[config.mk]
export PLATFORM = ihp-sg13g2
export DESIGN_NAME = alu_sequencer
export DESIGN_NICKNAME = d
export VERILOG_FILES = /design/src/rtl/cpu6502_alu_pkg.sv /design/src/rtl/alu_strobe_decode.sv /design/src/rtl/alu_sequencer.sv
export SDC_FILE = /design/constraint.sdc
export NUM_CORES = 1
export LEC_CHECK = 0
export ABC_AREA = 1
export BUFFER_PORTS_ARGS = -buffer_cell sg13g2_buf_1
export CAP_MARGIN = 5
export CORE_ASPECT_RATIO = 1.1
export CORE_MARGIN = 35
export CORE_UTILIZATION = 40
export CTS_BUF_LIST = sg13g2_buf_2 sg13g2_buf_4 sg13g2_buf_8
export CTS_CLUSTER_SIZE = 8
export DETAILED_ROUTE_END_ITERATION = 10
export PLACE_DENSITY = 0.76
export SYNTH_ARGS = -nofsm -noshare
export SYNTH_HDL_FRONTEND = slang
export SYNTH_SLANG_ARGS = --single-unit
[constraint.sdc]
create_clock -name i_clk -period 1.7 [get_ports i_clk]
set_input_delay 0.255 -clock i_clk [delete_from_list [all_inputs] [get_ports i_clk]]
set_output_delay 0.255 -clock i_clk [all_outputs]
set_load 0.02 [all_outputs]
[src/rtl/cpu6502_alu_pkg.sv]
// Shared opcode constants, FSM state encoding and strobe bundle for the
// 6502-style ALU sequencer.
package cpu6502_alu_pkg;

   localparam int OP_ADD = 0;
   localparam int OP_SUB = 1;
   localparam int OP_AND = 2;
   localparam int OP_EOR = 3;
   localparam int OP_ORA = 4;
   localparam int OP_LSR = 5;
   localparam int OP_INC = 6;
   localparam int OP_DEC = 7;

   typedef enum logic [1:0] {
      ST_IDLE = 2'd0,
      ST_LOAD = 2'd1,
      ST_HOLD = 2'd2,
      ST_DONE = 2'd3
   } state_t;

   // ALU control strobes; one_addc is the carry injected into the adder,
   // zero_add forces the A side of the adder to 0x00.
   typedef struct packed {
      logic sb_add;
      logic zero_add;
      logic db_add;
      logic db_n_add;
      logic adl_add;
      logic one_addc;
      logic sums;
      logic ands;
      logic eors;
      logic ors;
      logic srs;
   } strobe_t;

endpackage

[src/rtl/alu_strobe_decode.sv]
// Combinational opcode -> ALU strobe mapping. All strobes are zero when
// enable is low or the opcode is illegal. adl_add is never used here.
module alu_strobe_decode
   import cpu6502_alu_pkg::*;
#(
   parameter int OP_W = 4
) (
   input  logic [OP_W-1:0] op,
   input  logic            carry,
   input  logic            enable,
   output strobe_t         strobes
);

   // Decode the strobe set for the latched opcode while the ALU is driven.
   always_comb begin
      strobes = '0;
      if (enable) begin
         case (int'(op))
            OP_ADD: begin
               strobes.sb_add   = 1'b1;
               strobes.db_add   = 1'b1;
               strobes.sums     = 1'b1;
               strobes.one_addc = carry;
            end
            OP_SUB: begin
               strobes.sb_add   = 1'b1;
               strobes.db_n_add = 1'b1;
               strobes.sums     = 1'b1;
               strobes.one_addc = carry;
            end
            OP_AND: begin
               strobes.sb_add = 1'b1;
               strobes.db_add = 1'b1;
               strobes.ands   = 1'b1;
            end
            OP_EOR: begin
               strobes.sb_add = 1'b1;
               strobes.db_add = 1'b1;
               strobes.eors   = 1'b1;
            end
            OP_ORA: begin
               strobes.sb_add = 1'b1;
               strobes.db_add = 1'b1;
               strobes.ors    = 1'b1;
            end
            OP_LSR: begin
               strobes.db_add = 1'b1;
               strobes.srs    = 1'b1;
            end
            OP_INC: begin
               strobes.zero_add = 1'b1;
               strobes.db_add   = 1'b1;
               strobes.sums     = 1'b1;
               strobes.one_addc = 1'b1;
            end
            OP_DEC: begin
               // A side left floating (0xFF) so the adder yields B - 1.
               strobes.db_add = 1'b1;
               strobes.sums   = 1'b1;
            end
            default: ;
         endcase
      end
   end

endmodule

[src/rtl/alu_sequencer.sv]
// Sequences one ALU operation: accept request, drive operand buses and
// strobes for two cycles, capture the ALU ADD output, present the result.
//
// Handshakes: a transfer happens on a rising edge where valid and ready are
// both high. o_op_ready is high only in IDLE; o_res_valid is high only in
// DONE and holds until i_res_ready is seen high on a rising edge.
module alu_sequencer
   import cpu6502_alu_pkg::*;
#(
   parameter int OP_W = 4
) (
   input  logic            i_clk,
   input  logic            i_reset_n,
   input  logic            i_op_valid,
   output logic            o_op_ready,
   input  logic [OP_W-1:0] i_op,
   input  logic [7:0]      i_a,
   input  logic [7:0]      i_b,
   input  logic            i_carry,
   output logic [7:0]      o_sb,
   output logic [7:0]      o_db,
   output logic            o_sb_add,
   output logic            o_0_add,
   output logic            o_db_add,
   output logic            o_db_n_add,
   output logic            o_adl_add,
   output logic            o_1_addc,
   output logic            o_sums,
   output logic            o_ands,
   output logic            o_eors,
   output logic            o_ors,
   output logic            o_srs,
   input  logic [7:0]      i_add,
   output logic            o_res_valid,
   input  logic            i_res_ready,
   output logic [7:0]      o_result,
   output logic            o_n,
   output logic            o_z,
   output logic            o_err,
   output state_t          o_state
);

   state_t          state_q, state_d;
   logic [OP_W-1:0] op_q;
   logic [7:0]      a_q, b_q;
   logic            carry_q;
   logic            accept, drive, op_legal;
   logic [7:0]      cap_value;
   strobe_t         strobes;

   assign accept    = i_op_valid && o_op_ready;
   assign drive     = (state_q == ST_LOAD) || (state_q == ST_HOLD);
   assign op_legal  = (int'(op_q) <= OP_DEC);
   assign cap_value = op_legal ? i_add : 8'h00;

   // Ready is held low while reset is asserted, rising on release.
   assign o_op_ready  = (state_q == ST_IDLE) && i_reset_n;
   assign o_res_valid = (state_q == ST_DONE);
   assign o_state     = state_q;
   assign o_sb        = drive ? a_q : 8'h00;
   assign o_db        = drive ? b_q : 8'h00;

   alu_strobe_decode #(.OP_W(OP_W)) u_decode (
      .op      (op_q),
      .carry   (carry_q),
      .enable  (drive),
      .strobes (strobes)
   );

   assign o_sb_add   = strobes.sb_add;
   assign o_0_add    = strobes.zero_add;
   assign o_db_add   = strobes.db_add;
   assign o_db_n_add = strobes.db_n_add;
   assign o_adl_add  = strobes.adl_add;
   assign o_1_addc   = strobes.one_addc;
   assign o_sums     = strobes.sums;
   assign o_ands     = strobes.ands;
   assign o_eors     = strobes.eors;
   assign o_ors      = strobes.ors;
   assign o_srs      = strobes.srs;

   // State register; reset abandons any in-flight operation.
   always_ff @(posedge i_clk or negedge i_reset_n) begin
      if (!i_reset_n) state_q <= ST_IDLE;
      else            state_q <= state_d;
   end

   // Next-state logic for the fixed four-step sequence.
   always_comb begin
      state_d = state_q;
      case (state_q)
         ST_IDLE: if (accept) state_d = ST_LOAD;
         ST_LOAD: state_d = ST_HOLD;
         ST_HOLD: state_d = ST_DONE;
         ST_DONE: if (i_res_ready) state_d = ST_IDLE;
         default: state_d = ST_IDLE;
      endcase
   end

   // Latch the request on acceptance; inputs are ignored at all other times.
   always_ff @(posedge i_clk or negedge i_reset_n) begin
      if (!i_reset_n) begin
         op_q    <= '0;
         a_q     <= 8'h00;
         b_q     <= 8'h00;
         carry_q <= 1'b0;
      end else if (accept) begin
         op_q    <= i_op;
         a_q     <= i_a;
         b_q     <= i_b;
         carry_q <= i_carry;
      end
   end

   // Capture the ALU output and its flags on the edge that ends HOLD.
   always_ff @(posedge i_clk or negedge i_reset_n) begin
      if (!i_reset_n) begin
         o_result <= 8'h00;
         o_n      <= 1'b0;
         o_z      <= 1'b0;
         o_err    <= 1'b0;
      end else if (state_q == ST_HOLD) begin
         o_result <= cap_value;
         o_n      <= cap_value[7];
         o_z      <= (cap_value == 8'h00);
         o_err    <= !op_legal;
      end
   end

endmodule

* Word level (Yosys, flattened, before mapping)
Cells that the tools add are included.
** Word-level totals
- Flip-flop bits (word level) :: 34
- Logic and storage cells :: 52
** Cells by class
- Order comparisons :: 1
- Equal/unequal tests :: 12
- Mux-type cells :: 18
- Reductions and logical operators :: 12
** Operators by type and width (number)
- 8-bit two-way mux :: 3
- 4-bit by 3-bit equality test with 1-bit output, second input constant :: 4
- 1-bit two-way mux :: 9
- 4-bit by 2-bit equality test with 1-bit output, second input constant :: 2
- 8-bit logical NOT :: 1
- 2-bit one-hot mux with 4 select lines :: 1
- 7-bit OR reduction :: 1
- 6-bit two-way mux :: 1
- 5-bit OR reduction :: 1
- 2-bit equality test, second input constant :: 2
- 4-bit by 1-bit equality test with 1-bit output, second input constant :: 1
- 4-bit by 3-bit less-or-equal comparator with 1-bit output, second input constant :: 1
- 4-bit logical NOT :: 1
- 2-bit two-way mux :: 2
- 4-bit two-way mux :: 1
- 4-bit OR reduction :: 1
- 2-bit by 1-bit equality test with 1-bit output, second input constant :: 1
- 1-bit logical AND :: 2
- 2-bit logical NOT :: 1
- 2-bit by 1-bit inequality test with 1-bit output, second input constant :: 1
- 2-bit inequality test, second input constant :: 1
- 1-bit one-hot mux with 2 select lines :: 1
- 2-bit AND reduction :: 1
- 2-bit OR reduction :: 1
- 2 further kinds :: 2

* Longest topological paths before layout
Gate-level depths: netlist (run 1).
- Word-level depth :: 5
- Depth in mapped cells :: 7
- Mapped depth without buffers :: 6

* By module
Synthesis (run 1) repeated with hierarchy kept, for this count alone.
** Unflattened totals
- Cell total of the unflattened synthesis :: 191
- Area, all modules :: 2910.3 um^2
** By module, submodules not included
- alu_sequencer :: instances 1, cells each 165, area each 2690.8 um^2
- alu_strobe_decode :: instances 1, cells each 26, area each 219.5 um^2

* Least setup slack after synthesis (run 1)
No wires, ideal clock.
- Path type :: register to output
- From :: reg state_q[0], in the netlist o_state[0]
- To :: out o_db_n_add
- Arrival :: 0.904 ns
- Data required time :: 1.445 ns
- Slack :: 0.541 ns
- Cell stages (with the launch flop) :: 7
- Buffers on the path :: 1
- Path through :: dfrbpq_1 > nand2_1 > inv_1 > nor2_1 > inv_1 > buf_4 > nor3_1
** Between the ends
- Longest elaborated chain between the ends :: 3
- Elaborated cells between the ends (all ways) :: 4
- Classes of those cells :: eq/ne: 2; mux: 1; reduce/logical: 1
** Ends and longest elaborated chain
- start: declaration :: RTL line alu_sequencer.sv:43 : state_t state_q, state_d;
- start signal: assignment :: RTL line alu_sequencer.sv:85 : else state_q <= state_d;
- 2-bit by 1-bit equality test with 1-bit output / 2-bit equality test (equally long branches) :: RTL line alu_sequencer.sv:52 : assign drive = (state_q == ST_LOAD) || (state_q == ST_HOLD);
- 1-bit logical OR (*) :: RTL line alu_sequencer.sv:52
- 4-bit two-way mux (*) :: RTL line alu_strobe_decode.sv:17 : if (enable) begin
- end: declaration :: RTL line alu_sequencer.sv:25 : output logic o_db_n_add,
Mark *: on every way between the ends. The rest lies on a longest branch, timed or not.

* Worst setup path in the final report (run 1)
- From :: reg state_q[0], in the netlist o_state[0]
- To :: out o_sb[1]
** Between the ends
- Longest elaborated chain between the ends :: 3
- Elaborated cells between the ends (all ways) :: 4
- Classes of those cells :: eq/ne: 2; mux: 1; reduce/logical: 1
** Ends and longest elaborated chain
- 2-bit by 1-bit equality test with 1-bit output / 2-bit equality test (equally long branches) :: RTL line alu_sequencer.sv:52
- 1-bit logical OR (*) :: RTL line alu_sequencer.sv:52
- 8-bit two-way mux (*) :: RTL line alu_sequencer.sv:60 : assign o_sb = drive ? a_q : 8'h00;
- end: declaration :: RTL line alu_sequencer.sv:20 : output logic [7:0] o_sb,
Marked as above.

==> flow_summary.ini, run 1 <==
[cells_and_area]
diodes = 0
design_area_sq_mm = 0.00360
post-route-util_pct = 53.6
fin_nets = 314
area_growth_pct = 24.3
drive_above_1_share_pct = 3.85
final_cells = 286

[placement]
gp_congestion = 0.549
dpl.cell_count = 270
placedInstanceArea_sq_mm = 0.00343
io_buffers = 73
place_ws_ns = 0.416
hpwlAfterDp_microns = 6240

[synthesis]
syn_inst = 191
yosys_warnings = 1
netlist_area_sq_mm = 0.00289
syn_nets = 224
ys_seq_area_share_pct = 55.9
avgSynthCellArea_sq_um = 15.1
yosys_most_used_dff = dfrbpq_1
ys_ff_latch = 33
synth.distinct_cells = 19

[drt]
wl_microns = 7190
vias = 1375
metal4_length_microns = 27
wl_per_cell_microns = 25.1
route.metal3.wl_microns = 3460
drcViolationCount = 0
drt_first_pass_iters = 4
routed_via_density = 4.81
wl_metal2_microns = 3700
ant_nets = 0
drt_iter0_drc = 61

[timing]
hold_slack_ns = 0.199
min_period_ns = 1.51
worstMarginPinSlew_ns = 0.215
worst_clock_skew_ns = 0.00606
rsz0062_at_grt = false
drv_fanout = 0
tns_ns = 0
drv_slew = 0
finalSetupViolations = 0
fin_crit_sh_pct = 88.9
clock.fmax_ghz = 0.662
hold_viol_final = 0
max-slew-margin-rel_pct = 91.4
layout_setup_ws_ns = 0.189

[setup_path]
path_cells = nand2_1 > inv_1 > nor2_1 > inv_1 > buf_1 > nor2b_1 > buf_1
critPathSlowestCell = dfrbpq_1
ff2ff_path_depth = 6
r2r_slack_ns = 0.67
worstReg2RegStart = o_state[1]
r2r_end = a_q[5]
path_buf_inv = 4
crit_required_ns = 1.44
crit_type = reg2out
slowest_delay_ns = 0.20
worstPathArrival_ns = 1.26
worstSetupPathDepth = 7
start_kind = flop
cp_top_family = buffers and inverters
end_kind = output port
critPathMaxFanout = 8

[min_path]
hold_path_startpoint = i_b[2]
min_to = b_q[2]
hold_path_class = in2reg
hold_path_depth = 3

[clocking]
clockRootBuffer = buf_4
clk_pin_slew_ns = 0.04
cts.sinks = 33
cts_inserted_buffers = 9
cts_post_setup_buffers_inserted = 0
clockBufferDepth = 2
clock_latency_ns = 0.22
cts_tree = done
hold_buffers = 0
ctsResizeCount = 0
htree_levels = 3

[power_and_ir_drop]
p_per_area_mw_per_mm2 = 891
p_leak_nw = 204
ir_worst_vdd_mv = 6.19
power_mw = 3.21

[die]
initial_utilization_pct = 43.1
core_area_sq_mm = 0.00671
die_x_microns = 151
die_y_microns = 159
dieArea_sq_mm = 0.0240
rows = 22
nWellTaps = 0
pin_count = 75

[global_route]
metal2_usage_pct = 9.14
use_metal3_pct = 7.15
gr-usage-metal4_pct = 0
grt_pass1_vias = 1434
antenna_found_initial = 0
grt_pass1_wl_microns = 10000
overflow = 0
grt_use_total_pct = 4.04
busiest_layer = Metal2
grt_max_degree = 9

[flow_run]
maxCapViolCount = 0

[status]
status = finished, final reports clean
logic make-up (layout without fill, tap and decap cells):
| logic type | after synthesis | in the layout | synth area share, % |
|---|---|---|---|
| other | 1 | 1 | 0.251 |
| DFF | 33 | 33 | 55.9 |
| AOI/OAI and AO/OA | 35 | 35 | 11.2 |
| and+or+nand+nor | 82 | 82 | 23.1 |
| buffers and inverters | 40 | 135 | 9.54 |
power breakdown:
part	total (mW)	internal, mW	switching [mW]
Clock	0.396	0.206	0.190
Sequential	1.66	1.53	0.128
Combinational	1.15	0.400	0.755
Total	3.21	2.13	1.07
cells in the mapped netlist, types with 2 or more instances:
cell type,instances,area share [%]
nand2_1,40,10
dfrbpq_1,33,56
inv_1,29,5.5
o21ai_1,28,8.8
nor2b_1,17,5.3
nor3_1,7,2.2
nor2_1,6,1.5
a21oi_1,5,1.6
buf_2,5,1.6
nand3_1,5,1.6
buf_4,4,2.0
nand2b_1,3,0.94
a21o_1,2,0.88
buf_1,2,0.50
worst reg2reg max path, stage by stage, from the launching register on:
cell and delay [ns]:
dfrbpq_1 0.20, nor2_2 0.07, and2_1 0.12, nand2_2 0.10, buf_1 0.14, buf_1 0.15, o21ai_1 0.10
cell type report:
type,instances,area (sq um)
Clock inverter,7,38.1
Inverter,29,158
Sequential cell,33,1620
Timing Repair Buffer,90,653
Fill cell,409,3110
Tie cell,1,7.26
Multi-Input combinational cell,117,992
Clock buffer,9,131
registers in the layout (all words and copies together), names as in the netlist:
name and count:
carry_q 1, o_z 1, o_state 2, a_q 8, b_q 8, o_err 1
o_result 8, op_q 4
placed cells by master (no fill, tap or decap):
cell / netlist / layout
dfrbpq_1: 33 / 33
and2_1: 1 / 1
a21o_1: 2 / 2
nor2_1: 6 / 6
o21ai_1: 28 / 28
tielo: 1 / 1
a21oi_1: 5 / 5
nand2_1: 40 / 40
inv_1: 29 / 36
nand2_2: 1 / 1
nor2_2: 1 / 1
nor2b_1: 17 / 17
buf_4: 4 / 9
nand3_1: 5 / 5
nand3b_1: 1 / 1
nor3_1: 7 / 7
buf_1: 2 / 90
nand2b_1: 3 / 3
metal layers:
layer,vias to the layer above,share of wire [%]
Metal5,-,0
Metal4,0,0.38
Metal2,567,51
Metal3,6,48
Metal1,802,-
how the worst max path moves through the flow:
stage                          start          to
after floorplan           o_state[0]  o_db_n_add
after global placement    o_state[0]     o_sb[1]
after detailed placement  o_state[0]     o_sb[1]
after CTS                 o_state[0]     o_sb[1]
after global routing      o_state[0]     o_sb[5]
final                     o_state[0]     o_sb[1]
(Power assumes the default switching activity.)
==> run 2: changes to the inputs <==
--- a/config.mk
+++ b/config.mk
@@ -5,8 +5,7 @@
 export SDC_FILE = /design/constraint.sdc
 export NUM_CORES = 1
 export LEC_CHECK = 0
-export ABC_AREA = 1
-export BUFFER_PORTS_ARGS = -buffer_cell sg13g2_buf_1
+export BUFFER_PORTS_ARGS = -buffer_cell sg13g2_buf_2
 export CAP_MARGIN = 5
 export CORE_ASPECT_RATIO = 1.1
 export CORE_MARGIN = 35
==> run 2 against run 1 <==
  * Via count decreased by 11%
  * Design area increased by 2.8%
  * Sequential power increased by 4%
  * Clock power decreased by 2%
  * Register-to-register slack got worse by 0.18 ns
  * Critical path depth decreased by 2
  * Final cell count decreased by 17%
  * Clock-buffer cell count unchanged
  * Combinational power increased by 25%
  * Critical path type unchanged
  * Largest cell class unchanged
  * Largest power group unchanged
==> flow_summary.ini, run 2 <==
[cells_and_area]
area_growth_pct = 29.7
final_common_cell = buf_2
post-route-util_pct = 55.5
layout_common_cells = buf_2, dfrbpq_1, mux2_1
drive_above_1_share_pct = 38.1
fin_nets = 264
multi_input_area_sq_mm = 0.00111
design_area_sq_mm = 0.00370
fillCellCount = 366
diodes = 0
largestRegisters = a_q (8), b_q (8), o_result (8)
regArea_sq_mm = 0.00162

[setup_path]
end_kind = output port
r2r_slack_ns = 0.49
crit_required_ns = 1.44
worstPathArrival_ns = 1.33
r2r_end = a_q[4]
start_kind = flop
critPathMaxFanout = 8
cp-startpoint = o_state[1]
crit_type = reg2out
crit_path_end = o_db[1]
worstReg2RegStart = o_state[1]
ff2ff_path_depth = 4

[drt]
wl_per_cell_microns = 30.1
drcViolationCount = 0
routed_via_density = 5.20
wl_metal2_microns = 3630
route.metal3.wl_microns = 3470
wl_microns = 7120
metal4_length_microns = 11
drt_first_pass_iters = 4
vias = 1228
drt_iter0_drc = 49
ant_nets = 0

[placement]
gp_congestion = 0.589
placedInstanceArea_sq_mm = 0.00352
hpwlAfterDp_microns = 5940
io_buffers = 73

[status]
status = finished, final reports clean

[clocking]
cts.sinks = 33
cts_tree = done
cts_post_setup_buffers_inserted = 0
clockBufferDepth = 2
clockRootBuffer = buf_4
clk_pin_slew_ns = 0.04
clock_latency_ns = 0.22
hold_buffers = 0
cts_inserted_buffers = 9
htree_levels = 3

[die]
pin_count = 75
core_area_sq_mm = 0.00667
nWellTaps = 0
die_y_microns = 159
rows = 22
dieArea_sq_mm = 0.0239
die_x_microns = 150
initial_utilization_pct = 42.8

[power_and_ir_drop]
p_leak_nw = 210
power.share.switching_pct = 32.2
ir_worst_vdd_mv = 15.7
p_per_area_mw_per_mm2 = 959
power_frac_clock_pct = 11.0
intPower_mw = 2.40
power.share.sequential_pct = 48.5
pwr-share-comb_pct = 40.5
power_mw = 3.55
p_sw_mw = 1.14

[synthesis]
ys_ff_latch = 33
synth.distinct_cells = 20
yosys_warnings = 1
ys_top_cells_by_count = dfrbpq_1, mux2_1, and2_1, nand2_1, nand2b_1
yosys_most_used_dff = dfrbpq_1
syn_nets = 177
syn_inst = 144
synth_top_area_cell = dfrbpq_1
yosysMostFrequentCell = dfrbpq_1
synth_top_cell_area_share_pct = 56.7
netlist_area_sq_mm = 0.00285
synth.area.top_cells = dfrbpq_1, mux2_1, and2_1
ys_seq_area_share_pct = 56.7
avgSynthCellArea_sq_um = 19.8

[global_route]
grt_pass1_vias = 1356
grt_use_total_pct = 4.12
overflow = 0
grt_pass1_wl_microns = 10200
grt_max_degree = 9
antenna_found_initial = 0

[timing]
min_period_ns = 1.58
rsz0062_at_grt = false
fin_crit_sh_pct = 93.0
drv_slew = 0
worst_clock_skew_ns = 0.00303
hold_viol_final = 0
max-slew-margin-rel_pct = 83.7
worstMarginPinSlew_ns = 0.408
finalSetupViolations = 0
clock.fmax_ghz = 0.632
drv_fanout = 0
tns_ns = 0

[min_path]
hold_path_class = in2reg

[flow_run]
maxCapViolCount = 0
-- run 2: changes by cell type in the layout (fill, tap and decap cells not counted), sizes merged, moves of 3 or more --
cell	previous run	this run
nand2	41	14
inv	36	11
mux2	0	23
o21ai	28	8
and2	1	19
nor2b	17	1
nand2b	3	11
nor3	7	2
nor4	0	5
buf	99	95
nand3	5	1
a21oi	5	2
-- run 2: per-layer routing --
layer / share of wire, % / track usage [%]
Metal3: 49 / 7.40
Metal4: 0.15 / 0
Metal5: 0 / 0
Metal2: 51 / 9.18
-- run 2: power by group through the flow --
stage | sequential (mW) | combinational, mW | clock [mW]
floorplan | 1.75 | 0.861 | 0
global placement | 1.73 | 1.44 | 0
detailed placement | 1.73 | 1.45 | 0
CTS | 1.73 | 1.46 | 0.401
global route | 1.75 | 1.57 | 0.432
finish | 1.72 | 1.44 | 0.390
-- run 2: layout make-up --
class / count / share of cell area, %
Timing Repair Buffer: 86 / 20.9
Inverter: 4 / 0.589
Tie cell: 1 / 0.196
Clock inverter: 7 / 1.03
Clock buffer: 9 / 3.53
Sequential cell: 33 / 43.7
Multi-Input combinational cell: 96 / 30.1
-- run 2: critical path, stage by stage, from the launching register on --
cell and delay (ns):
dfrbpq_1 0.25, xor2_1 0.23, buf_1 0.19, buf_1 0.19
and2_1 0.14, buf_2 0.11
-- run 2: timing repair --
| item | 4_1_cts | 5_1_grt |
|---|---|---|
| endpoints found under the hold margin | 0 | 0 |
| setup endpoints to repair | 0 | 3 |
| resized for setup | 0 | 1 |
-- run 2: worst min path at each step --
stage	to	slack (ns)	cells after the start	start
floorplan	a_q[0]	0.30	1	a_q[0]
global placement	o_result[3]	0.28	2	o_result[3]
detailed placement	o_result[6]	0.28	2	o_result[6]
CTS	o_result[6]	0.21	3	i_add[6]
global route	a_q[2]	0.20	2	i_a[2]
finish	o_result[4]	0.22	3	i_add[4]
-- run 2: logic make-up after synthesis --
group           synth area share (%)
buf+inv                         4.20
mux                             14.6
xor+xnor                       0.509
other cells                    0.255
flops                           56.7
simple gates                    19.7
compound gates                  3.94
-- run 2: through the flow --
step	hold slack [ns]	cells	setup WS, ns
5_1_grt	0.202	236	0.00611
3_5_place_dp	0.276	220	0.304
3_3_place_gp	0.276	220	0.357
2_1_floorplan	0.298	144	0.533
4_1_cts	0.208	236	0.0621
6_report	0.220	236	0.119
==> run 3: changes to the inputs <==
--- a/config.mk
+++ b/config.mk
@@ -5,6 +5,7 @@
 export SDC_FILE = /design/constraint.sdc
 export NUM_CORES = 1
 export LEC_CHECK = 0
+export ABC_AREA = 1
 export BUFFER_PORTS_ARGS = -buffer_cell sg13g2_buf_2
 export CAP_MARGIN = 5
 export CORE_ASPECT_RATIO = 1.1
==> run 3 against run 2 <==
  * Die area up 0.80%
  * Register-to-register slack gained 0.15 ns
  * Worst setup slack better by 0.081 ns
  * Design area rose by 0.64%
  * Largest power group unchanged
  * Largest cell class unchanged
  * Clock skew barely moved
  * Total power fell by 6.6%
  * Hold slack got worse by 0.017 ns
  * Via count rose by 14%
  * Global-route usage up 0.068 points
  * Clock power is essentially flat
==> flow_summary.ini, run 3 (synthesized netlist as in run 1, its figures left out) <==
[drt]
metal4_length_microns = 78
wl_metal2_microns = 3900
routed_via_density = 4.91
route.metal3.wl_microns = 3520
drt_iter0_drc = 74
vias = 1398
drt_first_pass_iters = 4
drcViolationCount = 0
wl_per_cell_microns = 26.3
ant_nets = 0
wl_microns = 7500

[cells_and_area]
final_common_cell = buf_2
largestRegisters = a_q (8), b_q (8), o_result (8)
diodes = 0
area_growth_pct = 28.7
fin_nets = 313
post-route-util_pct = 55.5
layout_common_cells = buf_2, nand2_1, inv_1
drive_above_1_share_pct = 29.5

[power_and_ir_drop]
p_leak_nw = 205
pwr-share-comb_pct = 38.0
p_per_area_mw_per_mm2 = 891
p_sw_mw = 1.09
intPower_mw = 2.22
power_frac_clock_pct = 11.8
power.share.sequential_pct = 50.2
power.share.switching_pct = 32.9
ir_worst_vdd_mv = 15.6

[clocking]
cts.sinks = 33
clk_pin_slew_ns = 0.04
cts_inserted_buffers = 9
ctsResizeCount = 0
clock_latency_ns = 0.22
clockBufferDepth = 2
htree_levels = 3
clockRootBuffer = buf_4
hold_buffers = 0
cts_tree = done
cts_post_setup_buffers_inserted = 0

[timing]
hold_slack_ns = 0.203
worstMarginPinSlew_ns = 0.232
max-slew-margin-rel_pct = 90.7
rsz0062_at_grt = false
min_period_ns = 1.50
clock.fmax_ghz = 0.667
drv_fanout = 0
worst_clock_skew_ns = 0.00295
finalSetupViolations = 0
drv_slew = 0
hold_viol_final = 0
fin_crit_sh_pct = 88.2
tns_ns = 0

[setup_path]
cpMostUsedCell = inv_1
end_kind = output port
r2r_end = a_q[0]
crit_type = reg2out
r2r_slack_ns = 0.64
critPathSlowestCell = dfrbpq_1
worstReg2RegStart = o_state[0]
crit_required_ns = 1.44
slowest_delay_ns = 0.21
worstPathArrival_ns = 1.24
ff2ff_path_depth = 6
critPathMaxFanout = 8
path_cells = nand2_1 > inv_1 > nor2_1 > inv_1 > buf_1 > nor2b_1 > buf_2
start_kind = flop

[die]
die_x_microns = 151
core_area_sq_mm = 0.00671
initial_utilization_pct = 43.1
nWellTaps = 0
pin_count = 75
rows = 22
dieArea_sq_mm = 0.0240
die_y_microns = 159

[placement]
io_buffers = 73
hpwlAfterDp_microns = 6370
gp_congestion = 0.545

[global_route]
grt_use_total_pct = 4.18
overflow = 0
grt_pass1_wl_microns = 10500
antenna_found_initial = 0
grt_pass1_vias = 1447
grt_max_degree = 9

[min_path]
hold_path_depth = 3
hold_path_startpoint = i_b[5]
hold_path_class = in2reg
min_to = b_q[5]

[status]
status = finished, final reports clean

[flow_run]
maxCapViolCount = 0
-- run 3: routing by layer --
layer   track usage [%]  share of wire, %  vias to the layer above
Metal5                0                 0                        -
Metal4                0               1.0                        0
Metal3             7.21                47                       10
Metal2             9.70                52                      588
Metal1                -                 -                      800
-- run 3: cell type report --
class | instances | area (sq um)
inverter | 29 | 158
tie | 1 | 7.26
fill | 391 | 2980
clock buffer | 9 | 131
timing repair buffer | 89 | 778
multi-input combinational | 117 | 992
sequential | 33 | 1620
clock inverter | 7 | 38.1
-- run 3: per-stage QoR --
step                      area, sq um  total power [mW]  setup slack, ns  instances
after floorplan                  2890              2.45            0.541        191
after global placement           3550              2.94            0.505        269
after detailed placement         3550              2.97            0.439        269
after CTS                        3720              3.37            0.184        285
after global routing             3720              3.52           0.0848        285
final                            3720              3.31            0.200        285
-- run 3: how the worst max path moves through the flow --
| stage | from | endpoint | cells after the start | slack [ns] |
|---|---|---|---|---|
| 6_report | o_state[0] | o_db[2] | 7 | 0.20 |
| 5_1_grt | o_state[0] | o_db[2] | 7 | 0.08 |
| 4_1_cts | o_state[0] | o_db[5] | 7 | 0.18 |
| 3_5_place_dp | o_state[0] | o_db[5] | 7 | 0.44 |
| 3_3_place_gp | o_state[0] | o_sb[1] | 7 | 0.50 |
| 2_1_floorplan | o_state[0] | o_db_n_add | 6 | 0.54 |
-- run 3: power by group through the flow --
stage	logic, mW	registers [mW]	clock network (mW)
floorplan	0.743	1.70	0
global placement	1.27	1.67	0
detailed placement	1.29	1.67	0
CTS	1.30	1.67	0.402
global route	1.39	1.69	0.435
finish	1.26	1.66	0.393
-- run 3: worst max-delay path, delay by kind of cell (launching register included) --
family        cells  cell delay, ns
flops             1            0.21
simple gates      3            0.31
buf+inv           4            0.50
